This design was run with modified .lib files in place of the original ASAP7 PDK's. Gate delays, capacitances and power were changed (see the excerpt below), so these are not the results of the original ASAP7. The PDK's .lef, .gds and wire RC files are unchanged.

<file path="config.mk">
export PLATFORM = asap7
export DESIGN_NAME = log_result_buffer_flat
export DESIGN_NICKNAME = d
export VERILOG_FILES = /design/src/rtl/log_buf_if.sv /design/src/rtl/log_result_buffer.sv /design/src/flat_wrapper.sv
export SDC_FILE = /design/constraint.sdc
export NUM_CORES = 1
export LEC_CHECK = 0
export BUFFER_PORTS_ARGS = -buffer_cell BUFx4_ASAP7_75t_R
export CAP_MARGIN = 0
export CORE_MARGIN = 1.5
export CORE_UTILIZATION = 38
export CORNER = WC
export CTS_CLUSTER_SIZE = 14
export DETAILED_ROUTE_END_ITERATION = 6
export PLACE_DENSITY = 0.65
export SYNTH_ARGS = -nofsm -noshare
export SYNTH_HDL_FRONTEND = slang
export SYNTH_SLANG_ARGS = --single-unit
export WC_NLDM_LIB_FILES = /design/modified/asap7sc7p5t_AO_RVT_SS_nldm_211120.lib /design/modified/asap7sc7p5t_INVBUF_RVT_SS_nldm_220122.lib /design/modified/asap7sc7p5t_OA_RVT_SS_nldm_211120.lib /design/modified/asap7sc7p5t_SIMPLE_RVT_SS_nldm_211120.lib /design/modified/asap7sc7p5t_SEQ_RVT_SS_nldm_220123.lib
</file>
<file path="constraint.sdc">
# times in ps, capacitances in fF
create_clock -name clk -period 622 [get_ports clk]
set_clock_uncertainty 15 [all_clocks]
set_input_delay 31.1 -clock clk [delete_from_list [all_inputs] [get_ports clk]]
set_output_delay 31.1 -clock clk [all_outputs]
set_load 1 [all_outputs]
</file>
<file path="src/rtl/log_buf_if.sv">
// log_buf_if
//  Bundles the result-buffer traffic: the upstream sample/result strobe,
//  the downstream valid/ready drain and the occupancy/overflow status.
//  master : producer/consumer side (drives in_valid, log_value, out_ready)
//  slave  : log_result_buffer side (drives out_data, out_valid, count,
//           full, overflow and, with LOG_BUF_STATS_EN, drop_cnt)
//  Optional feature macro: LOG_BUF_STATS_EN adds the drop_cnt status bus.
interface log_buf_if #(
  parameter int DATA_W = 33,
  parameter int ADDR_W = 3
);
  logic              in_valid;
  logic [DATA_W-1:0] log_value;
  logic [DATA_W-1:0] out_data;
  logic              out_valid;
  logic              out_ready;
  logic [ADDR_W:0]   count;
  logic              full;
  logic              overflow;
`ifdef LOG_BUF_STATS_EN
  logic [7:0]        drop_cnt;

  modport master (
    output in_valid, log_value, out_ready,
    input  out_data, out_valid, count, full, overflow, drop_cnt
  );
  modport slave (
    input  in_valid, log_value, out_ready,
    output out_data, out_valid, count, full, overflow, drop_cnt
  );
`else
  modport master (
    output in_valid, log_value, out_ready,
    input  out_data, out_valid, count, full, overflow
  );
  modport slave (
    input  in_valid, log_value, out_ready,
    output out_data, out_valid, count, full, overflow
  );
`endif
endinterface

</file>
<file path="src/rtl/log_result_buffer.sv">
// log_result_buffer
//  Downstream stage of the log pipeline. A token delay line follows every
//  accepted sample through the CORDIC/AU latency; when the token emerges the
//  matching log_value is captured into a first-word-fall-through FIFO that a
//  valid/ready consumer drains. A capture that finds the FIFO full with no
//  simultaneous pop is dropped and sets the sticky overflow flag.
//  Ports:
//    clk    rising-edge clock
//    reset  synchronous, active-high; clears delay line, pointers, count and
//           status flags (FIFO storage itself is not cleared)
//    bus    log_buf_if.slave: in_valid, log_value, out_ready (inputs);
//           out_data, out_valid, count, full, overflow[, drop_cnt] (outputs)
//  Optional feature macro: LOG_BUF_STATS_EN adds a saturating 8-bit
//  dropped-result counter on bus.drop_cnt.
module log_result_buffer #(
  parameter int DATA_W   = 33,
  parameter int DEPTH    = 8,
  parameter int ADDR_W   = 3,
  parameter int PIPE_LAT = 18
) (
  input  logic     clk,
  input  logic     reset,
  log_buf_if.slave bus
);

  logic [PIPE_LAT-1:0] vld_dly;
  logic                cap;
  logic                pop;
  logic                push_ok;
  logic                drop;
  logic [DATA_W-1:0]   mem [DEPTH];
  logic [ADDR_W-1:0]   wr_ptr;
  logic [ADDR_W-1:0]   rd_ptr;
  logic [ADDR_W:0]     count;
  logic                overflow;
  logic                full;
  logic                out_valid;

  // DEPTH is a power of two, so natural ADDR_W-bit rollover is the modulo wrap.
  function automatic logic [ADDR_W-1:0] ptr_inc(input logic [ADDR_W-1:0] p);
    return p + ADDR_W'(1);
  endfunction

  // ---- token delay line: bit k set means a sample entered k+1 cycles ago
  always_ff @(posedge clk) begin
    if (reset) vld_dly <= '0;
    else       vld_dly <= (vld_dly << 1) | PIPE_LAT'(bus.in_valid);
  end

  assign cap = vld_dly[PIPE_LAT-1];

  // ---- FIFO stage: capture, accept/reject decision
  // Status is a pure function of the registered count, so out_ready never
  // reaches out_valid combinationally.
  assign out_valid = (count != '0);
  assign full      = (count == (ADDR_W+1)'(DEPTH));
  assign pop       = out_valid && bus.out_ready;
  // A full FIFO can still take the capture when the head leaves on the same edge.
  assign push_ok   = cap && (!full || pop);
  assign drop      = cap && full && !pop;

  always_ff @(posedge clk) begin
    if (push_ok) mem[wr_ptr] <= bus.log_value;
  end

  always_ff @(posedge clk) begin
    if (reset) begin
      wr_ptr   <= '0;
      rd_ptr   <= '0;
      count    <= '0;
      overflow <= 1'b0;
    end else begin
      if (push_ok) wr_ptr <= ptr_inc(wr_ptr);
      if (pop)     rd_ptr <= ptr_inc(rd_ptr);
      case ({push_ok, pop})
        2'b10:   count <= count + (ADDR_W+1)'(1);
        2'b01:   count <= count - (ADDR_W+1)'(1);
        default: count <= count;
      endcase
      if (drop) overflow <= 1'b1;
    end
  end

`ifdef LOG_BUF_STATS_EN
  logic [7:0] drop_cnt;

  function automatic logic [7:0] sat_inc8(input logic [7:0] v);
    return (v == 8'hFF) ? v : v + 8'd1;
  endfunction

  always_ff @(posedge clk) begin
    if (reset)     drop_cnt <= '0;
    else if (drop) drop_cnt <= sat_inc8(drop_cnt);
  end

  assign bus.drop_cnt = drop_cnt;
`endif

  // ---- output stage: FWFT head, no read latency
  assign bus.out_data  = mem[rd_ptr];
  assign bus.out_valid = out_valid;
  assign bus.count     = count;
  assign bus.full      = full;
  assign bus.overflow  = overflow;

endmodule

</file>
<file path="src/flat_wrapper.sv">
// flat-port wrapper written by rule: the top's interface ports become plain ports
module log_result_buffer_flat 
#(
  parameter int DATA_W   = 33,
  parameter int DEPTH    = 8,
  parameter int ADDR_W   = 3,
  parameter int PIPE_LAT = 18
)
  (clk, reset, bus_in_valid, bus_log_value, bus_out_ready, bus_out_data, bus_out_valid, bus_count, bus_full, bus_overflow);
  log_buf_if #(.DATA_W(DATA_W), .ADDR_W(ADDR_W)) bus_i ();
  input  logic clk;
  input  logic reset;
  input wire logic [$bits(bus_i.in_valid)-1:0] bus_in_valid;
  input wire logic [$bits(bus_i.log_value)-1:0] bus_log_value;
  input wire logic [$bits(bus_i.out_ready)-1:0] bus_out_ready;
  output wire logic [$bits(bus_i.out_data)-1:0] bus_out_data;
  output wire logic [$bits(bus_i.out_valid)-1:0] bus_out_valid;
  output wire logic [$bits(bus_i.count)-1:0] bus_count;
  output wire logic [$bits(bus_i.full)-1:0] bus_full;
  output wire logic [$bits(bus_i.overflow)-1:0] bus_overflow;
  assign bus_i.in_valid = bus_in_valid;
  assign bus_i.log_value = bus_log_value;
  assign bus_i.out_ready = bus_out_ready;
  assign bus_out_data = bus_i.out_data;
  assign bus_out_valid = bus_i.out_valid;
  assign bus_count = bus_i.count;
  assign bus_full = bus_i.full;
  assign bus_overflow = bus_i.overflow;
  log_result_buffer #(.DATA_W(DATA_W), .DEPTH(DEPTH), .ADDR_W(ADDR_W), .PIPE_LAT(PIPE_LAT)) u_core (.clk(clk), .reset(reset), .bus(bus_i));
endmodule
</file>
<file path="asap7_excerpts/config.mk">
# Excerpt of asap7/config.mk
# A value set with ?= is a default, which the design's own settings replace.
export DONT_USE_CELLS          = *x1p*_ASAP7* *xp*_ASAP7*
export DONT_USE_CELLS          += SDF* ICG*
export IO_PLACER_H             ?= M4
export IO_PLACER_V             ?= M5
export MIN_ROUTING_LAYER       ?= M2
export MIN_CLK_ROUTING_LAYER   ?= M4
export MAX_ROUTING_LAYER       ?= M7
</file>
<file path="asap7_excerpts/tech.lef">
# Excerpt of asap7/lef/asap7_tech_1x_201209.lef
LAYER M2
  TYPE ROUTING ;
  DIRECTION HORIZONTAL ;
  WIDTH 0.018 ;
  PITCH 0.045 0.036 ;
END M2
LAYER M3
  TYPE ROUTING ;
  DIRECTION VERTICAL ;
  PITCH 0.036 ;
  WIDTH 0.018 ;
END M3
LAYER M4
  TYPE ROUTING ;
  DIRECTION HORIZONTAL ;
  PITCH 0.048 ;
  WIDTH 0.024 ;
END M4
LAYER M5
  TYPE ROUTING ;
  DIRECTION VERTICAL ;
  PITCH 0.048 ;
  WIDTH 0.024 ;
END M5
LAYER M6
  TYPE ROUTING ;
  DIRECTION HORIZONTAL ;
  PITCH 0.064 ;
  WIDTH 0.032 ;
END M6
LAYER M7
  TYPE ROUTING ;
  DIRECTION VERTICAL ;
  PITCH 0.064 ;
  WIDTH 0.032 ;
  TYPE ROUTING ;
  DIRECTION VERTICAL ;
END M7
# Excerpt of asap7/lef/asap7sc7p5t_28_R_1x_220121a.lef
SITE asap7sc7p5t
  CLASS CORE ;
  SIZE 0.054 BY 0.270 ;
END asap7sc7p5t
</file>
<file path="asap7_excerpts/setRC.tcl">
# Excerpt of asap7/setRC.tcl
# kohm/um and fF/um, for estimates until the routed wires are extracted.
set_layer_rc -layer M2 -resistance 4.62311E-02 -capacitance 1.84542E-01
set_layer_rc -layer M3 -resistance 3.63251E-02 -capacitance 1.53955E-01
set_layer_rc -layer M4 -resistance 2.03083E-02 -capacitance 1.89434E-01
set_layer_rc -layer M5 -resistance 1.93005E-02 -capacitance 1.71593E-01
set_layer_rc -layer M6 -resistance 1.18619E-02 -capacitance 1.76146E-01
set_layer_rc -layer M7 -resistance 1.25311E-02 -capacitance 1.47030E-01
set_wire_rc -signal -resistance 3.23151E-02 -capacitance 1.73323E-01
set_wire_rc -clock -resistance 5.13971E-02 -capacitance 1.44549E-01
</file>
<file path="asap7_excerpts/modified/cells.lib">
/* Modified .lib (not the original ASAP7 values) */
/* Excerpt of the modified library that the flow read. It holds, for a selection of cell families,
   the type with the most instances after synthesis of the first run. It also covers part of the
   worst setup path after layout of the first run. Delay tables are given for some arcs of that
   path, cut to the rows and columns near its slews and loads. Where several tables fit an arc's
   edges, the slowest sets its delay; tables that set no delay on this path are left out. The other
   tables are samples, cut to their first index points. All files have the units and conditions of
   the first. Other cells, attributes and tables are omitted. */
/* /design/modified/asap7sc7p5t_AO_RVT_SS_nldm_211120.lib (modified) */
library (asap7sc7p5t_AO_RVT_SS_nldm_211120) {
  delay_model : table_lookup;
  capacitive_load_unit (1,ff);
  leakage_power_unit : "1pW";
  time_unit : "1ps";
  voltage_unit : "1V";
  nom_voltage : 0.63;
  lu_table_template (delay_template_7x7_x1) {
    variable_1 : input_net_transition;
    variable_2 : total_output_net_capacitance;
  }
  power_lut_template (power_template_7x7_x1) {
    variable_1 : input_transition_time;
    variable_2 : total_output_net_capacitance;
  }
  cell (AO21x1_ASAP7_75t_R) {
    area : 0.08748;
    leakage_power () {
      value : 1962.55;
    }
    pin (Y) {
      direction : output;
      function : "(A1 * A2) + (B)";
      max_capacitance : 46.08;
      timing () {
        related_pin : "A1";
        timing_sense : positive_unate;
        timing_type : combinational;
        cell_rise (delay_template_7x7_x1) {
          index_1 ("5, 10");
          index_2 ("0.72, 1.44");
          values ( \
            "24.0398, 29.1553", \
            "25.27, 30.3885" \
          );
        }
      }
      internal_power () {
        related_pin : "B";
        when : "(!A1 * !A2)";
        rise_power (power_template_7x7_x1) {
          index_1 ("5, 10");
          index_2 ("0.72, 1.44, 2.88");
          values ( \
            "0.0668796, 0.0690736, 0.0707503", \
            "0.0649423, 0.0672212, 0.0690563" \
          );
        }
      }
    }
    pin (A1) {
      direction : input;
      capacitance : 0.504216;
      rise_capacitance : 0.504216;
      fall_capacitance : 0.496919;
    }
    pin (A2) {
      direction : input;
      capacitance : 0.517687;
      rise_capacitance : 0.517454;
      fall_capacitance : 0.517687;
    }
    pin (B) {
      direction : input;
      capacitance : 0.518558;
      rise_capacitance : 0.514834;
      fall_capacitance : 0.518558;
    }
  }
}
/* /design/modified/asap7sc7p5t_INVBUF_RVT_SS_nldm_220122.lib (modified) */
library (asap7sc7p5t_INVBUF_RVT_SS_nldm_211120) {
  lu_table_template (delay_template_7x7_x1) {
    variable_1 : input_net_transition;
    variable_2 : total_output_net_capacitance;
  }
  cell (BUFx2_ASAP7_75t_R) {
    area : 0.0729;
    leakage_power () {
      value : 3243.75;
    }
    pin (Y) {
      direction : output;
      function : "A";
      max_capacitance : 92.16;
    }
    pin (A) {
      direction : input;
      capacitance : 0.612865;
      rise_capacitance : 0.612865;
      fall_capacitance : 0.612714;
    }
  }
  cell (BUFx4_ASAP7_75t_R) {
    area : 0.10206;
    pin (Y) {
      direction : output;
      function : "A";
      max_capacitance : 184.32;
      timing () {
        related_pin : "A";
        timing_sense : positive_unate;
        timing_type : combinational;
        cell_fall (delay_template_7x7_x1) {
          index_1 ("20, 40, 80");
          index_2 ("2.88, 5.76, 11.52");
          values ( \
            "31.394, 35.2858, 41.5801", \
            "36.6206, 40.4713, 46.7638", \
            "46.3497, 50.2691, 56.5612" \
          );
        }
      }
    }
    pin (A) {
      direction : input;
      capacitance : 0.618776;
      rise_capacitance : 0.618776;
      fall_capacitance : 0.617868;
    }
  }
  cell (INVx1_ASAP7_75t_R) {
    area : 0.04374;
    leakage_power () {
      value : 792.017;
    }
    pin (Y) {
      direction : output;
      function : "!A";
      max_capacitance : 46.08;
      timing () {
        related_pin : "A";
        timing_sense : negative_unate;
        timing_type : combinational;
        cell_rise (delay_template_7x7_x1) {
          index_1 ("5, 10, 20");
          index_2 ("0.72, 1.44, 2.88");
          values ( \
            "9.83667, 14.4771, 23.6399", \
            "11.5884, 16.2608, 25.4342", \
            "15.0579, 19.8285, 29.0224" \
          );
        }
      }
    }
    pin (A) {
      direction : input;
      capacitance : 0.746608;
      rise_capacitance : 0.746608;
      fall_capacitance : 0.745764;
    }
  }
}
/* /design/modified/asap7sc7p5t_OA_RVT_SS_nldm_211120.lib (modified) */
library (asap7sc7p5t_OA_RVT_SS_nldm_211120) {
  lu_table_template (delay_template_7x7_x1) {
    variable_1 : input_net_transition;
    variable_2 : total_output_net_capacitance;
  }
  cell (OA211x2_ASAP7_75t_R) {
    area : 0.11664;
    leakage_power () {
      value : 4915.94;
    }
    pin (Y) {
      direction : output;
      function : "(A1 * B * C) + (A2 * B * C)";
      max_capacitance : 92.16;
      timing () {
        related_pin : "B";
        timing_sense : positive_unate;
        timing_type : combinational;
        when : "(A1 * A2 * C)";
        cell_fall (delay_template_7x7_x1) {
          index_1 ("80, 160, 320");
          index_2 ("1.44, 2.88, 5.76");
          values ( \
            "92.5648, 99.5876, 110.912", \
            "122.432, 130.159, 141.918", \
            "163.992, 172.689, 185.897" \
          );
        }
      }
    }
    pin (A1) {
      direction : input;
      capacitance : 0.479669;
      rise_capacitance : 0.477057;
      fall_capacitance : 0.479669;
    }
    pin (A2) {
      direction : input;
      capacitance : 0.510287;
      rise_capacitance : 0.510287;
      fall_capacitance : 0.50981;
    }
    pin (B) {
      direction : input;
      capacitance : 0.386839;
      rise_capacitance : 0.386839;
      fall_capacitance : 0.381531;
    }
    pin (C) {
      direction : input;
      capacitance : 0.397665;
      rise_capacitance : 0.397665;
      fall_capacitance : 0.390365;
    }
  }
}
/* /design/modified/asap7sc7p5t_SIMPLE_RVT_SS_nldm_211120.lib (modified) */
library (asap7sc7p5t_SIMPLE_RVT_SS_nldm_211120) {
  lu_table_template (delay_template_7x7_x1) {
    variable_1 : input_net_transition;
    variable_2 : total_output_net_capacitance;
  }
  power_lut_template (power_template_7x7_x1) {
    variable_1 : input_transition_time;
    variable_2 : total_output_net_capacitance;
  }
  cell (AND3x1_ASAP7_75t_R) {
    area : 0.08748;
    leakage_power () {
      value : 2020.45;
    }
    pin (Y) {
      direction : output;
      function : "(A * B * C)";
      max_capacitance : 46.08;
      timing () {
        related_pin : "A";
        timing_sense : positive_unate;
        timing_type : combinational;
        cell_rise (delay_template_7x7_x1) {
          index_1 ("5, 10, 20");
          index_2 ("0.72, 1.44, 2.88");
          values ( \
            "31.7157, 37.4853, 47.4946", \
            "32.9129, 38.6485, 48.6864", \
            "35.6571, 41.4095, 51.4404" \
          );
        }
      }
      internal_power () {
        related_pin : "C";
        rise_power (power_template_7x7_x1) {
          index_1 ("5, 10, 20");
          index_2 ("0.72, 1.44");
          values ( \
            "0.0605783, 0.0628294", \
            "0.0591325, 0.0613336", \
            "0.0571187, 0.0591805" \
          );
        }
      }
    }
    pin (A) {
      direction : input;
      capacitance : 0.729728;
      rise_capacitance : 0.727571;
      fall_capacitance : 0.729728;
    }
    pin (B) {
      direction : input;
      capacitance : 0.679807;
      rise_capacitance : 0.679807;
      fall_capacitance : 0.667639;
    }
    pin (C) {
      direction : input;
      capacitance : 0.678756;
      rise_capacitance : 0.678756;
      fall_capacitance : 0.664237;
    }
  }
  cell (FAx1_ASAP7_75t_R) {
    area : 0.20412;
    leakage_power () {
      value : 5058.36;
    }
    pin (CON) {
      direction : output;
      function : "(!A * !B) + (!A * !CI) + (!B * !CI)";
      max_capacitance : 46.08;
      timing () {
        related_pin : "A";
        timing_sense : negative_unate;
        timing_type : combinational;
        cell_rise (delay_template_7x7_x1) {
          index_1 ("5, 10, 20");
          index_2 ("0.72, 1.44, 2.88");
          values ( \
            "27.5729, 36.3937, 53.8872", \
            "29.1835, 38.0313, 55.5667", \
            "32.0285, 40.9078, 58.4267" \
          );
        }
      }
    }
    pin (SN) {
      direction : output;
      function : "(A * B * !CI) + (A * !B * CI) + (!A * B * CI) + (!A * !B * !CI)";
      max_capacitance : 46.08;
    }
    pin (A) {
      direction : input;
      capacitance : 1.73186;
      rise_capacitance : 1.73186;
      fall_capacitance : 1.72846;
    }
    pin (B) {
      direction : input;
      capacitance : 1.89496;
      rise_capacitance : 1.89391;
      fall_capacitance : 1.89496;
    }
    pin (CI) {
      direction : input;
      capacitance : 1.43798;
      rise_capacitance : 1.43325;
      fall_capacitance : 1.43798;
    }
  }
  cell (NAND2x1_ASAP7_75t_R) {
    area : 0.08748;
    leakage_power () {
      value : 1580.85;
    }
    pin (Y) {
      direction : output;
      function : "(!A) + (!B)";
      max_capacitance : 46.08;
      timing () {
        related_pin : "A";
        timing_sense : negative_unate;
        timing_type : combinational;
        cell_rise (delay_template_7x7_x1) {
          index_1 ("5, 10");
          index_2 ("0.72, 1.44");
          values ( \
            "15.851, 20.8772", \
            "17.5921, 22.6614" \
          );
        }
      }
    }
    pin (A) {
      direction : input;
      capacitance : 0.841658;
      rise_capacitance : 0.841658;
      fall_capacitance : 0.812102;
    }
    pin (B) {
      direction : input;
      capacitance : 0.841244;
      rise_capacitance : 0.84116;
      fall_capacitance : 0.841244;
    }
  }
  cell (NOR2x1_ASAP7_75t_R) {
    area : 0.08748;
    leakage_power () {
      value : 2164.05;
    }
    pin (Y) {
      direction : output;
      function : "(!A * !B)";
      max_capacitance : 46.08;
      timing () {
        related_pin : "A";
        timing_sense : negative_unate;
        timing_type : combinational;
        cell_rise (delay_template_7x7_x1) {
          index_1 ("5, 10");
          index_2 ("0.72, 1.44");
          values ( \
            "11.4347, 15.2477", \
            "12.773, 16.6143" \
          );
        }
      }
    }
    pin (A) {
      direction : input;
      capacitance : 0.846185;
      rise_capacitance : 0.821783;
      fall_capacitance : 0.846185;
    }
    pin (B) {
      direction : input;
      capacitance : 0.860089;
      rise_capacitance : 0.860089;
      fall_capacitance : 0.858538;
    }
  }
  cell (OR3x1_ASAP7_75t_R) {
    area : 0.08748;
    leakage_power () {
      value : 1442.09;
    }
    pin (Y) {
      direction : output;
      function : "(A) + (B) + (C)";
      max_capacitance : 46.08;
      timing () {
        related_pin : "C";
        timing_sense : positive_unate;
        timing_type : combinational;
        cell_fall (delay_template_7x7_x1) {
          index_1 ("10, 20, 40");
          index_2 ("0.72, 1.44");
          values ( \
            "46.4974, 52.3033", \
            "48.6043, 54.4013", \
            "52.4596, 58.2497" \
          );
        }
      }
    }
    pin (A) {
      direction : input;
      capacitance : 0.488769;
      rise_capacitance : 0.488769;
      fall_capacitance : 0.488111;
    }
    pin (B) {
      direction : input;
      capacitance : 0.454704;
      rise_capacitance : 0.448835;
      fall_capacitance : 0.454704;
    }
    pin (C) {
      direction : input;
      capacitance : 0.455167;
      rise_capacitance : 0.447216;
      fall_capacitance : 0.455167;
    }
  }
  cell (XNOR2x1_ASAP7_75t_R) {
    area : 0.17496;
    leakage_power () {
      value : 6181.95;
    }
    pin (Y) {
      direction : output;
      function : "(A * B) + (!A * !B)";
      max_capacitance : 46.08;
      timing () {
        related_pin : "A";
        timing_sense : positive_unate;
        timing_type : combinational;
        when : "B";
        cell_rise (delay_template_7x7_x1) {
          index_1 ("5, 10");
          index_2 ("0.72, 1.44, 2.88");
          values ( \
            "23.8548, 26.7291, 31.4403", \
            "25.0674, 27.875, 32.7587" \
          );
        }
      }
    }
    pin (A) {
      direction : input;
      capacitance : 1.82496;
      rise_capacitance : 1.80931;
      fall_capacitance : 1.82496;
    }
    pin (B) {
      direction : input;
      capacitance : 1.83652;
      rise_capacitance : 1.82897;
      fall_capacitance : 1.83652;
    }
  }
}
/* /design/modified/asap7sc7p5t_SEQ_RVT_SS_nldm_220123.lib (modified) */
library (asap7sc7p5t_SEQ_RVT_SS_nldm_220123) {
  lu_table_template (delay_template_7x7) {
    variable_1 : input_net_transition;
    variable_2 : total_output_net_capacitance;
  }
  power_lut_template (passive_power_template_7x1) {
    variable_1 : input_transition_time;
  }
  cell (DFFHQNx1_ASAP7_75t_R) {
    area : 0.2916;
    leakage_power () {
      value : 4753.84;
    }
    pin (QN) {
      direction : output;
      function : "IQN";
      max_capacitance : 46.08;
    }
    pin (CLK) {
      direction : input;
      capacitance : 0.504701;
      rise_capacitance : 0.504621;
      fall_capacitance : 0.504701;
      internal_power () {
        when : "(!D * !QN)";
        fall_power (passive_power_template_7x1) {
          index_1 ("5, 10, 20");
          values ( \
            "0.288833, 0.287487, 0.284865" \
          );
        }
      }
    }
    pin (D) {
      direction : input;
      capacitance : 0.59294;
      rise_capacitance : 0.59294;
      fall_capacitance : 0.586082;
    }
    ff (IQN,IQNN) {
      clocked_on : "CLK";
      next_state : "!D";
    }
  }
  cell (DFFHQNx3_ASAP7_75t_R) {
    area : 0.32076;
    pin (QN) {
      direction : output;
      function : "IQN";
      max_capacitance : 92.16;
      timing () {
        related_pin : "CLK";
        timing_sense : non_unate;
        timing_type : rising_edge;
        cell_fall (delay_template_7x7) {
          index_1 ("5, 10, 20");
          index_2 ("5.76, 11.52");
          values ( \
            "116.771, 134.556", \
            "118.613, 136.413", \
            "122.043, 139.835" \
          );
        }
      }
    }
    pin (CLK) {
      direction : input;
      capacitance : 0.505646;
      rise_capacitance : 0.505646;
      fall_capacitance : 0.504944;
    }
    pin (D) {
      direction : input;
      capacitance : 0.593295;
      rise_capacitance : 0.593295;
      fall_capacitance : 0.586408;
    }
    ff (IQN,IQNN) {
      clocked_on : "CLK";
      next_state : "!D";
    }
  }
}
</file>
Results with the modified .lib:
**Yosys cells after proc, flatten, opt, wreduce, memory -nomap -nowiden**

Memory sizes are Yosys's and may differ from the RTL's. A register that Yosys moved wholly into a read port is not among the register bits.
Cells that the tools add are included.

- Memory bits (read-only): 0
- Word-level logic and storage cells: 28
- Output and inout port bits: 40
- RAM bits: 264
- Flip-flop bits (word level): 29
- Latch bits: 0
- Memories kept: 1
- Input bits: 37

Memories:

| memory | depth | width | read ports | clocked after Yosys merged registers in | wr ports | line | source |
|---|---|---|---|---|---|---|---|
| u_core.mem | 8 | 33 | 1 | 1 | 1 | log_result_buffer.sv:31 | `logic [DATA_W-1:0] mem [DEPTH];` |

- Multiplexer cells: 5
- Div/mod/pow operators: 0
- Bitwise gates (word level): 1
- Order comparisons: 0
- $add $sub $neg: 4
- Eq/ne operators: 3
- Shifts and indexed selects: 0
- Multiply operators: 0
- Reduce and logical (&&, ||, !) cells: 9

Operators with widths:

| kind | count |
|---|---|
| $or 18x1->18 | 1 |
| $pmux 4 s2 | 1 |
| $add 3x1->3 const B | 2 |
| $mux 3 | 2 |
| $add 4x1->4 const B | 1 |
| $eq 4x4->1 const B | 1 |
| $logic_and 1x1->1 | 4 |
| $reduce_bool 4->1 | 1 |
| $sub 4x1->4 const B | 1 |
| $eq 2x1->1 const B | 1 |
| $eq 2x2->1 const B | 1 |
| $logic_not 1->1 | 2 |
| $mux 1 | 2 |
| $reduce_bool 2->1 | 1 |
| $logic_or 1x1->1 | 1 |

**Logic depth before layout (Yosys ltp)**

Gate-level depths: netlist of the first run.

- Depth in word-level cells: 6
- Gate-level depth with buffers: 7
- Gate-level depth less buffers: 7

**Worst setup path before layout of the first run**

Ideal clock, no wire load.

- Kind: register -> register
- Start: reg u_core.count[0] (netlist: u_core.bus.count[0])
- End: reg u_core.count[2] (netlist: u_core.bus.count[2])
- Slack: 152.2 ps
- Data arrival time: 426.0 ps
- Required time: 578.2 ps
- Library setup time: 28.8 ps
- Path buffers: 0
- Cell stages (with the launch flop): 8
- Cell sequence: DFFHQNx1 AND4x2 NOR2x1 FAx1 INVx1 AO32x1 OAI21x1 AND3x1

- Cells in the longest elaborated chain, start to end: 6

Ends and longest elaborated chain:

| element | line | source |
|---|---|---|
| from (decl) | log_result_buffer.sv:34 | `logic [ADDR_W:0] count;` |
| from (signal assigned) | log_result_buffer.sv:76 | `2'b10: count <= count + (ADDR_W+1)'(1);` |
| from (signal assigned) | log_result_buffer.sv:77 | `2'b01: count <= count - (ADDR_W+1)'(1);` |
| from (signal assigned) | log_result_buffer.sv:78 | `default: count <= count;` |
| $eq 4x4->1 or $reduce_bool 4->1 (tied branches) | log_result_buffer.sv:56, log_result_buffer.sv:55 |  |
| $logic_not 1->1 or $logic_and 1x1->1 (tied branches) | log_result_buffer.sv:59, log_result_buffer.sv:57 |  |
| $logic_or 1x1->1 | log_result_buffer.sv:59 | `assign push_ok = cap && (!full \|\| pop);` |
| $logic_and 1x1->1 | log_result_buffer.sv:59 |  |
| $eq 2x1->1 or $eq 2x2->1 (tied branches) | log_result_buffer.sv:75 | `case ({push_ok, pop})` |
| $pmux 4 s2 or $reduce_bool 2->1 (tied branches) | n/a |  |

Several ways; a longest one is shown, not always the timed one.
A chain may end at the register's enable or synchronous reset.

**Use of the excerpt's cells after synthesis of the first run**

Cells by type:

| library cell | count | area of all instances (sq um) |
|---|---|---|
| AO21x1 | 309 | 27.031 |
| DFFHQNx1 | 296 | 86.314 |
| INVx1 | 246 | 10.760 |
| AND3x1 | 205 | 17.933 |
| NOR2x1 | 123 | 10.760 |
| NAND2x1 | 105 | 9.185 |
| OA211x2 | 103 | 12.014 |
| BUFx2 | 91 | 6.634 |
| OR3x1 | 36 | 3.149 |
| FAx1 | 1 | 0.204 |
| XNOR2x1 | 1 | 0.175 |
| types not in the excerpt (17) | 126 | 13.486 |
| all cells | 1642 | 197.646 |

**Worst setup path after layout of the first run, arc by arc**

Extracted parasitics: loads include the wires, and delays are computed at the effective capacitance, not at the whole load.

- Kind: register -> output
- Clock arrival at the launching flip-flop: 92.3 ps

Arcs:

| library cell | pins | edge in and out | wire delay to the input (ps) | input transition (ps) | fanout | output load (fF) | cell delay (ps) |
|---|---|---|---|---|---|---|---|
| DFFHQNx3 | CLK to QN | rise to fall | 0.0 | 13.6 | 13 | 11.34 | 136.6 |
| BUFx5 | A to Y | fall to fall | 0.7 | 81.8 | 73 | 57.41 | 61.5 |
| OA211x2 | B to Y | fall to fall | 44.7 | 165.0 | 1 | 0.51 | 118.7 |
| OR3x1 | C to Y | fall to fall | 0.0 | 28.5 | 1 | 0.73 | 50.3 |
| OA21x2 | B to Y | fall to fall | 0.1 | 23.8 | 1 | 0.79 | 34.4 |
| BUFx4 | A to Y | fall to fall | 0.1 | 21.1 | 1 | 1.44 | 29.7 |

- Data arrival time: 569.3 ps
- Required time: 575.9 ps
- Slack: 6.6 ps

Results with the modified .lib:
==> results of run 1 <==
==> layout by cell type (no fill, tap or decap), drive strengths merged <==
master	n
OAI21	2
INV	246
AND3	205
XNOR2	1
AND2	8
NOR2	123
AND4	1
AO32	1
XOR2	1
NOR3	2
AOI211	1
BUF	241
OR3	36
OA211	103
DFFHQN	296
OA21	39
CKINVDC	1
OR2	3
AO21	333
AOI221	1
OR4	3
FA	1
NAND2	108
NAND3	1
AOI21	2
==> cells by family (layout without fill, tap and decap cells) <==
family	count (synthesis)	count (layout)	synth area share [%]
buffers and inverters	371	488	10.6
flip-flops	296	296	43.7
AND/OR/NAND/NOR	490	490	22.0
adder cells (fa/ha/maj)	1	1	0.103
XOR/XNOR	2	2	0.170
AO/OA/AOI/OAI	482	482	23.5
==> tightest hold or removal path, cell delays in order <==
cell	delay, ps
BUFx2	17
BUFx4	30
AND3x1	24
AO21x1	25
==> Yosys cell counts, drive strengths merged <==
cell / number
INV: 246
OAI21: 2
AO21: 333
AOI221: 1
NOR3: 2
OA211: 103
NAND3: 1
NAND2: 108
NOR2: 123
XNOR2: 1
AOI21: 2
DFFHQN: 296
AO32: 1
AND4: 1
OR4: 3
AND2: 8
XOR2: 1
OR3: 36
AND3: 205
AOI211: 1
OR2: 3
FA: 1
BUF: 125
OA21: 39
==> metal layers <==
| metal | track usage [%] | up-vias | wire [um] | share of wire, % |
|---|---|---|---|---|
| M2 | 20.5 | 7786 | 1940 | 42 |
| M5 | 1.44 | 2 | 100 | 2.2 |
| M1 | - | 5615 | - | - |
| M6 | 0 | 0 | 0 | 0 |
| M4 | 1.86 | 88 | 474 | 10 |
| M7 | 0 | - | 0 | 0 |
| M3 | 15.6 | 776 | 2090 | 45 |
==> worst max path at each step <==
| stage | start | to | slack [ps] | cells past startpoint |
|---|---|---|---|---|
| floorplan | u_core.bus.count[0]$_SDFFE_PP0P_ | u_core.bus.count[2]$_SDFFE_PP0P_ | 152 | 7 |
| global placement | u_core.bus.count[0]$_SDFFE_PP0P_ | u_core.bus.count[2]$_SDFFE_PP0P_ | 130 | 7 |
| detailed placement | u_core.bus.count[0]$_SDFFE_PP0P_ | u_core.bus.count[2]$_SDFFE_PP0P_ | 130 | 7 |
| CTS | register | bus_out_data[21] | 45 | 5 |
| global route | register | bus_out_data[21] | 6 | 5 |
| finish | register | bus_out_data[19] | 7 | 5 |
==> what timing repair did <==
item	4_1_cts	5_1_grt
endpoints found under the hold margin	286	0
hold buffers	97	0
endpoints found under the setup margin	0	10
resized for setup	0	0
==> layout make-up <==
class,instances,area (sq um)
Clock buffer,35,8.31
Clock inverter,1,0.321
Timing Repair Buffer,206,18.0
Inverter,246,10.8
Fill cell,2569,298
Sequential cell,296,86.4
Multi-Input combinational cell,975,90.4
Tap cell,168,4.90
==> power groups by stage <==
stage	Combinational, mW	Clock (mW)	Sequential (mW)
6_report	0.304	0.370	0.325
3_3_place_gp	0.295	0	0.330
4_1_cts	0.306	0.375	0.325
5_1_grt	0.322	0.389	0.326
3_5_place_dp	0.296	0	0.331
2_1_floorplan	0.212	0	0.327
==> registers in the layout, summed over array words and instances, names as in the netlist, named ones only <==
signal,cells
u_core.bus.count,4
u_core.mem,264
u_core.vld_dly,18
u_core.wr_ptr,3
u_core.rd_ptr,3
u_core.bus.overflow,1
==> metrics by stage <==
step | instance area, sq um | worst slack, ps
2_1_floorplan | 198 | 152
3_3_place_gp | 203 | 130
3_5_place_dp | 203 | 130
4_1_cts | 219 | 44.9
5_1_grt | 219 | 5.52
6_report | 219 | 6.64
==> summary.txt, run 1 <==
STA
  – Count of endpoints failing setup in the final report: 0
  – Tcrit/Tclk final: just under 100%
  – Total negative slack: 0 ps
  – RSZ-0062 raised after global routing: false
  – Min Clock Period, post-route: just over 600 ps
  – WHS: between 3 and 4 ps
  – Worst Max-Slew Pin Slew: 239 ps
  – Slew margin rel.: roughly a quarter
  – Hold Vio Cnt, Final: 0
  – Fmax: roughly 1600 MHz
  – Max Slew Vio Count: 0

GRT
  – Pin count of the biggest net entering global routing: between 150 and 200
  – Number of global-route vias before repair: roughly 13000
  – Grt ovf: 0
  – All-Layer GR Usage: about 8.1%
  – Wire length of the first global-routing pass: 7030 um

Setup path
  – Crit Reg-Reg Startpoint: u_core.bus.count[0]$_SDFFE_PP0P_
  – Reg2Reg Setup Slack: ~130 ps
  – CP endpoint kind: primary output
  – Slowest CP cell: DFFHQNx3
  – Required time worst endpoint: ~580 ps
  – Crit-path max cell delay: 137 ps
  – FF-to-FF End: u_core.bus.count[2]$_SDFFE_PP0P_
  – Worst Setup Path Type: register to primary output
  – Crit Path Max Fanout: 73
  – CP Cell Sequence: BUFx5, OA211x2, OR3x1, OA21x2, BUFx4
  – CP Launch Type: register
  – Worst EP arrival: roughly 570 ps
  – Worst Reg-to-Reg Cells: 7
  – CP top delay family: compound AO/OA/AOI/OAI gates
  – CP bufs+invs: 2

Synth
  – Share of the synthesized area in the top cell type: roughly 44%
  – Yosys reg bits: around 300
  – Netlist Area Pre-Place: 198 sq um
  – Yosys top cell by area: DFFHQNx1
  – Syn_nets: ~1700
  – Count of cell types in the netlist: 28
  – Gate Count Post-Synth: approximately 1600
  – Yosys warning count: 1
  – Synth area leaders: DFFHQNx1 44%, AO21x1 14%, AND3x1 9.1%
  – Mean Syn Cell Area: between 0.1 and 0.15 sq um
  – Seq/Total Area, Yosys: approximately 44%

Floorplan
  – Core region area: 517 sq um
  – Die Y: approximately 26 um
  – Starting Density: between 30% and 40%
  – Die Footprint: ~670 sq um
  – Cell Rows: 84
  – Top Ports: 77
  – DIE WIDTH: around 26 um

Detailed routing
  – Via count: between 10000 and 15000
  – DRC viols: 0
  – DR iter-0 viols: ~360
  – Final antenna-violating net count: 0
  – Avg WL per Cell: around 2.4 um
  – Drt via density: approximately 7.4
  – Final wirelength: approximately 4600 um
  – First-pass detailed-route iteration total: 4

Power and ir drop
  – Sw Ratio: between 30% and 40%
  – P_leak: roughly 4400 nW
  – PD cells: 4560 mW/mm^2
  – NetSw: around 0.35 mW
  – Clock network fraction of total power: 37.0%
  – Tot Pwr: 0.999 mW
  – Internal: 0.644 mW
  – Maximum vdd drop: roughly 2.2 mV
  – Part of the power in registers: between 30% and 40%
  – Logic pwr share: a little under a third

Min path
  – HP Class: input pin to register
  – WHS Path Cells: 4
  – Hold EP: u_core.mem[3][9]$_DFFE_PP_
  – Hold path start: bus_log_value[9]

Clock tree
  – Clock transition at path regs: approximately 14 ps
  – Htree depth: 1
  – Clk root buf: BUFx8
  – # clock sinks: ~300
  – CTS tree: built
  – Setup Buffers After CTS: 0
  – Clock Tree Buf Depth: 3
  – CTS Buf Count: 25
  – Worst-Skew Late Latency: roughly 94 ps

Place
  – Hpwl dp: roughly 2600 um
  – Dpl cells: 1793
  – PortBufs: 76
  – RePlAce Congestion: 0.527

Outcome
  – Outcome: complete, no violations

Cells and area
  – N_diodes: 0
  – Share of cells above drive strength 1: between 20% and 30%
  – Post-layout nets: 1788
  – Fin util: 42.4%
  – Fin cells: around 1900
  – Area Overhead vs Synth: 10.9%

Job
  – Max-Cap Viols: 0
No activity file was read; power rests on OpenSTA's default activity.
==> run 2: changes to the inputs <==
- clock period: 622 -> 631 ps (I/O delays scaled with it)
Results with the modified .lib:
==> summary.txt, run 2 (synthesis results as in run 1) <==
Cells and area
  – Commonest non-fill, non-tap cell in the layout: AO21x1
  – N_diodes: 0
  – Most frequent cells in the layout: 309 x AO21x1, 292 x DFFHQNx1, 243 x INVx1, 205 x AND3x1, 136 x BUFx2
  – Fin cells: 1932
  – Max reg flops: approximately 260
  – Biggest regs: u_core.mem: 264 flops, u_core.vld_dly: 18 flops, u_core.bus.count: 4 flops
  – Post-layout nets: 1794
  – Area Overhead vs Synth: 11.2%
  – Share of cells above drive strength 1: 24.8%
  – Biggest register: u_core.mem

Power and ir drop
  – Sw Ratio: 35.2%
  – NetSw: 0.350 mW
  – Maximum vdd drop: approximately 3.2 mV
  – Logic pwr share: 31.2%
  – Internal: about 0.64 mW
  – PD cells: ~4500 mW/mm^2
  – Part of the power in registers: between 30% and 40%
  – P_leak: approximately 4400 nW
  – Clock network fraction of total power: a little under two fifths
  – Tot Pwr: 0.994 mW

STA
  – Total negative slack: -2743 ps
  – Count of endpoints failing setup in the final report: 24
  – Hold Vio Cnt, Final: 0
  – Post-route setup slack: -173 ps
  – Fmax: about 1200 MHz
  – Min Clock Period, post-route: about 800 ps
  – Max Slew Vio Count: between 100 and 150
  – Slew margin rel.: -71.5%
  – Tcrit/Tclk final: 127%
  – Worst Max-Slew Pin Slew: ~550 ps
  – RSZ-0062 raised after global routing: false

GRT
  – Grt ovf: 0
  – All-Layer GR Usage: a little over 8%
  – Number of global-route vias before repair: between 10000 and 15000
  – Pin count of the biggest net entering global routing: ~170
  – Wire length of the first global-routing pass: 7160 um

Floorplan
  – DIE WIDTH: about 26 um
  – Die Y: 25.8 um
  – Top Ports: a little under 80
  – Cell Rows: 84
  – Die Footprint: around 670 sq um
  – Core region area: 517 sq um
  – Starting Density: a little under two fifths

Clock tree
  – CTS Buf Count: 25
  – Setup Buffers After CTS: 0
  – Clock Tree Buf Depth: 3
  – Clk root buf: BUFx8
  – # clock sinks: roughly 300
  – CTS tree: built
  – Worst-Skew Late Latency: 97 ps
  – Clock transition at path regs: roughly 15 ps
  – Htree depth: 1
  – CTS resizes: 0

Setup path
  – Worst EP arrival: ~760 ps
  – CP endpoint kind: primary output
  – FF-to-FF End: u_core.mem[0][17]$_DFFE_PP_
  – Worst Setup Path Type: register to primary output
  – Crit Reg-Reg Startpoint: u_core.bus.count[0]$_SDFFE_PP0P_
  – Crit Path Max Fanout: between 150 and 200
  – Worst Reg-to-Reg Cells: 5
  – Reg2Reg Setup Slack: roughly 120 ps
  – Required time worst endpoint: between 500 and 600 ps
  – CP Launch Type: register

Outcome
  – Outcome: complete, but fails checks
  – Failing checks: max-slew violations, negative setup slack

Min path
  – HP Class: input pin to register
  – Hold path start: bus_out_ready
  – WHS Path Cells: 4
  – Hold EP: u_core.bus.overflow$_SDFFE_PP0P_

Detailed routing
  – Final wirelength: 4730 um
  – Avg WL per Cell: ~2.4 um
  – Final antenna-violating net count: 0
  – First-pass detailed-route iteration total: 4
  – DR iter-0 viols: roughly 360
  – DRC viols: 0
  – Drt via density: ~7.5
  – Via count: between 10000 and 15000

Place
  – Dpl cells: ~1800
  – PortBufs: 76
  – RePlAce Congestion: roughly 0.53
  – Hpwl dp: roughly 2700 um

Job
  – Max-Cap Viols: 0
-- run 2: cell types whose count changed in the layout (fill, tap and decap cells not counted) --
cell / delta
BUFx10: +1
BUFx3: -2
BUFx16f: +1
BUFx2: +8
BUFx5: -2
BUFx6f: -1
-- run 2: area by class of cell --
class / count / area [sq um]
fillers: 2581 / 297
multi-input cells: 975 / 90.4
flip-flops and latches: 296 / 86.4
repair buffers: 212 / 18.6
inverters: 246 / 10.8
clock buffers: 34 / 8.24
well taps: 168 / 4.90
clock inverters: 1 / 0.321
-- run 2: worst max path at each step --
stage	start	end	slack (ps)	cells past startpoint
after detailed placement	u_core.bus.count[0]$_SDFFE_PP0P_	u_core.bus.count[2]$_SDFFE_PP0P_	131	7
after global routing	register	bus_out_data[19]	6	5
after floorplan	u_core.bus.count[0]$_SDFFE_PP0P_	u_core.bus.count[2]$_SDFFE_PP0P_	161	7
final	register	bus_out_data[26]	-173	5
after CTS	register	bus_out_data[19]	59	5
after global placement	u_core.bus.count[0]$_SDFFE_PP0P_	u_core.mem[0][17]$_DFFE_PP_	144	5
-- run 2: power by group through the flow --
| stage | Combinational [mW] | Clock, mW | Sequential [mW] |
|---|---|---|---|
| 2_1_floorplan | 0.209 | 0 | 0.322 |
| 3_3_place_gp | 0.293 | 0 | 0.324 |
| 3_5_place_dp | 0.294 | 0 | 0.324 |
| 4_1_cts | 0.305 | 0.368 | 0.318 |
| 5_1_grt | 0.323 | 0.382 | 0.319 |
| 6_report | 0.310 | 0.366 | 0.318 |
-- run 2: worst max-delay path, cell delays in order, from the launching register on --
cell,delay [ps]
DFFHQNx3,112
BUFx10,49
OA211x2,213
OR3x1,54
OA21x2,36
BUFx4,30
-- run 2: through the flow --
stage                     instance area (sq um)  worst slack [ps]  hold slack, ps  util (%)
after floorplan                             198               161            26.5         -
after global placement                      203               144            50.1      39.3
after detailed placement                    203               131            50.3      39.3
after CTS                                   219              59.2           0.262      42.3
after global routing                        220              5.63            1.16      42.5
final                                       220              -173            2.19      42.5
-- run 2: layer usage --
| metal | vias to the layer above | wire, um | GRT usage, % |
|---|---|---|---|
| M7 | - | 0 | 0 |
| M6 | 0 | 0 | 0 |
| M5 | 0 | 93 | 1.40 |
| M4 | 92 | 468 | 1.61 |
| M3 | 839 | 2200 | 16.2 |
| M2 | 7939 | 1970 | 20.9 |
| M1 | 5627 | - | - |
-- run 2: what timing repair did --
action	4_1_cts	5_1_grt
endpoints found under the hold margin	286	11
setup endpoints to repair	0	8
hold buffers	98	4
==> run 3: changes to the inputs <==
- ABC_AREA: unset -> 1
Results with the modified .lib:
==> summary.txt, run 3 <==
Synth
  – Yosys warning count: 1
  – Count of cell types in the netlist: 23
  – Netlist Area Pre-Place: about 220 sq um
  – Largest family of logic cells by synthesized area: compound AO/OA/AOI/OAI gates
  – Mean Syn Cell Area: 0.123 sq um
  – Share of the synthesized area in the top cell type: 40.0%
  – Yosys top cell by area: DFFHQNx1
  – Post-synth top flop: DFFHQNx1
  – Compound-Gate Fraction of Synth Area: 27.0%
  – Xor/xnor share of the synthesized area: less than 1%
  – Syn_nets: 1789
  – Seq/Total Area, Yosys: roughly 40%
  – Commonest cells in the netlist: 304 x NOR2x1, 299 x AO21x1, 296 x DFFHQNx1
  – Adder-cell share of the synthesized area: 0.0947%
  – Top-count cell post-synth: NOR2x1
  – Gate Count Post-Synth: around 1800
  – Simple-Gate Fraction of Synth Area: 25.9%
  – Synth area leaders: DFFHQNx1 40%, OA21x2 13%, NOR2x1 12%
  – Yosys reg bits: 296
  – Async SR Flop Fraction: 0%

Detailed routing
  – Final antenna-violating net count: 0
  – DRC viols: 0
  – Avg WL per Cell: approximately 2.7 um
  – Drt via density: around 8.0
  – DR iter-0 viols: approximately 230
  – Via count: 15300
  – First-pass detailed-route iteration total: 4
  – M4 WL: 440 um
  – Final wirelength: just over 5000 um
  – DRT M2 WL: 2020 um
  – M3 WL post-DR: 2530 um

Clock tree
  – Worst-Skew Late Latency: between 90 and 100 ps
  – Clk root buf: BUFx8
  – CTS Buf Count: 25
  – # clock sinks: between 200 and 300
  – Clock transition at path regs: roughly 13 ps
  – Htree depth: 1
  – CTS resizes: 0
  – CTS tree: built
  – Clock Tree Buf Depth: 3

STA
  – Count of endpoints failing setup in the final report: 0
  – Total negative slack: 0 ps
  – RSZ-0062 raised after global routing: false
  – Tcrit/Tclk final: between 80% and 90%
  – Hold Vio Cnt, Final: 0
  – WHS: a little under 10 ps
  – Fmax: around 1800 MHz
  – Slew margin rel.: a little under a fifth
  – Worst Max-Slew Pin Slew: 262 ps
  – Max Slew Vio Count: 0
  – Min Clock Period, post-route: 561 ps

Place
  – Hpwl dp: around 2600 um
  – RePlAce Congestion: ~0.52
  – PortBufs: 76
  – Placed Area: approximately 220 sq um
  – Dpl cells: 1861

Setup path
  – Crit-path max cell delay: between 100 and 150 ps
  – Crit Reg-Reg Startpoint: u_core.bus.count[3]$_SDFFE_PP0P_
  – Worst EP arrival: 515 ps
  – Most used cell, CP: AO21x1
  – Reg2Reg Setup Slack: 100 ps
  – CP Launch Type: register
  – Slowest CP cell: BUFx5
  – Required time worst endpoint: roughly 580 ps
  – Worst Reg-to-Reg Cells: 9
  – CP endpoint kind: primary output
  – Worst Setup Path Type: register to primary output
  – Crit Path Max Fanout: 132
  – FF-to-FF End: u_core.mem[0][17]$_DFFE_PP_
  – CP Cell Sequence: BUFx5, AO21x1, AO21x1, AOI21x1, AO21x1, BUFx4

GRT
  – Number of global-route vias before repair: 14100
  – Grt ovf: 0
  – Wire length of the first global-routing pass: a little under 8000 um
  – All-Layer GR Usage: slightly above 8%
  – Pin count of the biggest net entering global routing: 133

Min path
  – Hold path start: bus_in_valid
  – WHS Path Cells: 5
  – Hold EP: u_core.vld_dly[0]$_SDFF_PP0_
  – HP Class: input pin to register

Cells and area
  – Share of cells above drive strength 1: between 20% and 30%
  – Biggest regs: u_core.mem: 264 flops, u_core.vld_dly: 18 flops, u_core.bus.count: 4 flops
  – Finished Cell Area: around 230 sq um
  – Fin cells: 1903
  – Commonest non-fill, non-tap cell in the layout: NOR2x1
  – Max reg flops: about 260
  – Biggest register: u_core.mem
  – Most frequent cells in the layout: 304 x NOR2x1, 299 x AO21x1, 293 x DFFHQNx1, 269 x AND3x1, 267 x OA21x2
  – Area Overhead vs Synth: 5.77%
  – Post-layout nets: between 1500 and 2000
  – N_diodes: 0

Power and ir drop
  – Maximum vdd drop: 1.72 mV
  – P_leak: 4880 nW
  – NetSw: 0.379 mW
  – Sw Ratio: 36.3%
  – Part of the power in registers: 29.9%
  – Clock network fraction of total power: a little over a third
  – Internal: roughly 0.66 mW
  – Tot Pwr: 1.04 mW
  – Logic pwr share: 35.4%
  – PD cells: approximately 4600 mW/mm^2

Floorplan
  – Starting Density: about two fifths
  – Die Y: between 20 and 30 um
  – Cell Rows: 87
  – DIE WIDTH: about 27 um
  – Core region area: around 560 sq um
  – Die Footprint: slightly above 700 sq um
  – Top Ports: 77

Outcome
  – Outcome: complete, no violations

Job
  – Max-Cap Viols: 0
==> run 3: cell types whose count changed after synthesis, moves of 34 or more <==
cell     delta
NAND2x1    -67
INVx1     -189
OR3x1      -36
OA21x2    +228
AOI21x1    +34
AND3x1     +64
BUFx2      +49
NOR2x1    +181
OA211x2   -103
==> run 3: power groups by stage <==
| stage | clock network [mW] | logic (mW) | registers (mW) |
|---|---|---|---|
| floorplan | 0 | 0.281 | 0.317 |
| global placement | 0 | 0.371 | 0.318 |
| detailed placement | 0 | 0.373 | 0.318 |
| CTS | 0.366 | 0.375 | 0.313 |
| global route | 0.380 | 0.392 | 0.313 |
| finish | 0.362 | 0.370 | 0.313 |
==> run 3: worst max-delay path: cells and delay by family, from the launching register on <==
kind,cells,cell delay (ps)
AOI/OAI and AO/OA,4,151
DFF,1,93
buffers and inverters,2,136
==> run 3: metal layers <==
layer  global-route usage, %  vias up  part of all wire (%)
M6                         0        0                     0
M5                      1.37        0                   2.0
M3                      17.1      818                    50
M2                      19.9     8559                    40
M1                         -     5862                     -
M7                         0        -                     0
M4                      1.40       79                   8.6
==> run 3: worst max-delay path by stage <==
stage,startpoint,end,slack [ps],cells past startpoint
final,register,bus_out_data[17],70,6
after global routing,register,bus_out_data[17],56,6
after CTS,register,bus_out_data[17],80,7
after detailed placement,u_core.bus.count[3]$_SDFFE_PP0P_,u_core.mem[0][17]$_DFFE_PP_,119,8
after global placement,u_core.bus.count[3]$_SDFFE_PP0P_,u_core.mem[0][17]$_DFFE_PP_,127,8
after floorplan,u_core.bus.count[3]$_SDFFE_PP0P_,u_core.bus.count[2]$_SDFFE_PP0P_,215,10
==> run 3: timing repair <==
action / in CTS / in global routing
endpoints found under the hold margin: 26 / 0
hold buffers: 8 / 0
setup buffers: 0 / 0
==> run 3: kinds of logic (layout without fill, tap and decap cells) <==
logic type	after synthesis	count (layout)
buffers and inverters	220	198
XOR/XNOR	1	1
AO/OA/AOI/OAI	606	606
flip-flops	296	296
adder cells (fa/ha/maj)	1	1
AND/OR/NAND/NOR	627	627
==> run 3: area by class of cell <==
class                   count  area, sq um
fillers                  2729          330
multi-input cells        1235          114
flip-flops and latches    296         86.4
repair buffers            105         10.8
clock buffers              33         8.16
well taps                 174         5.07
inverters                  59         2.84
clock inverters             1        0.321
==> run 3: per-stage QoR <==
stage,setup slack [ps],util (%)
6_report,69.6,40.9
5_1_grt,56.5,40.9
3_3_place_gp,127,39.2
2_1_floorplan,215,-
3_5_place_dp,119,39.2
4_1_cts,79.6,40.9
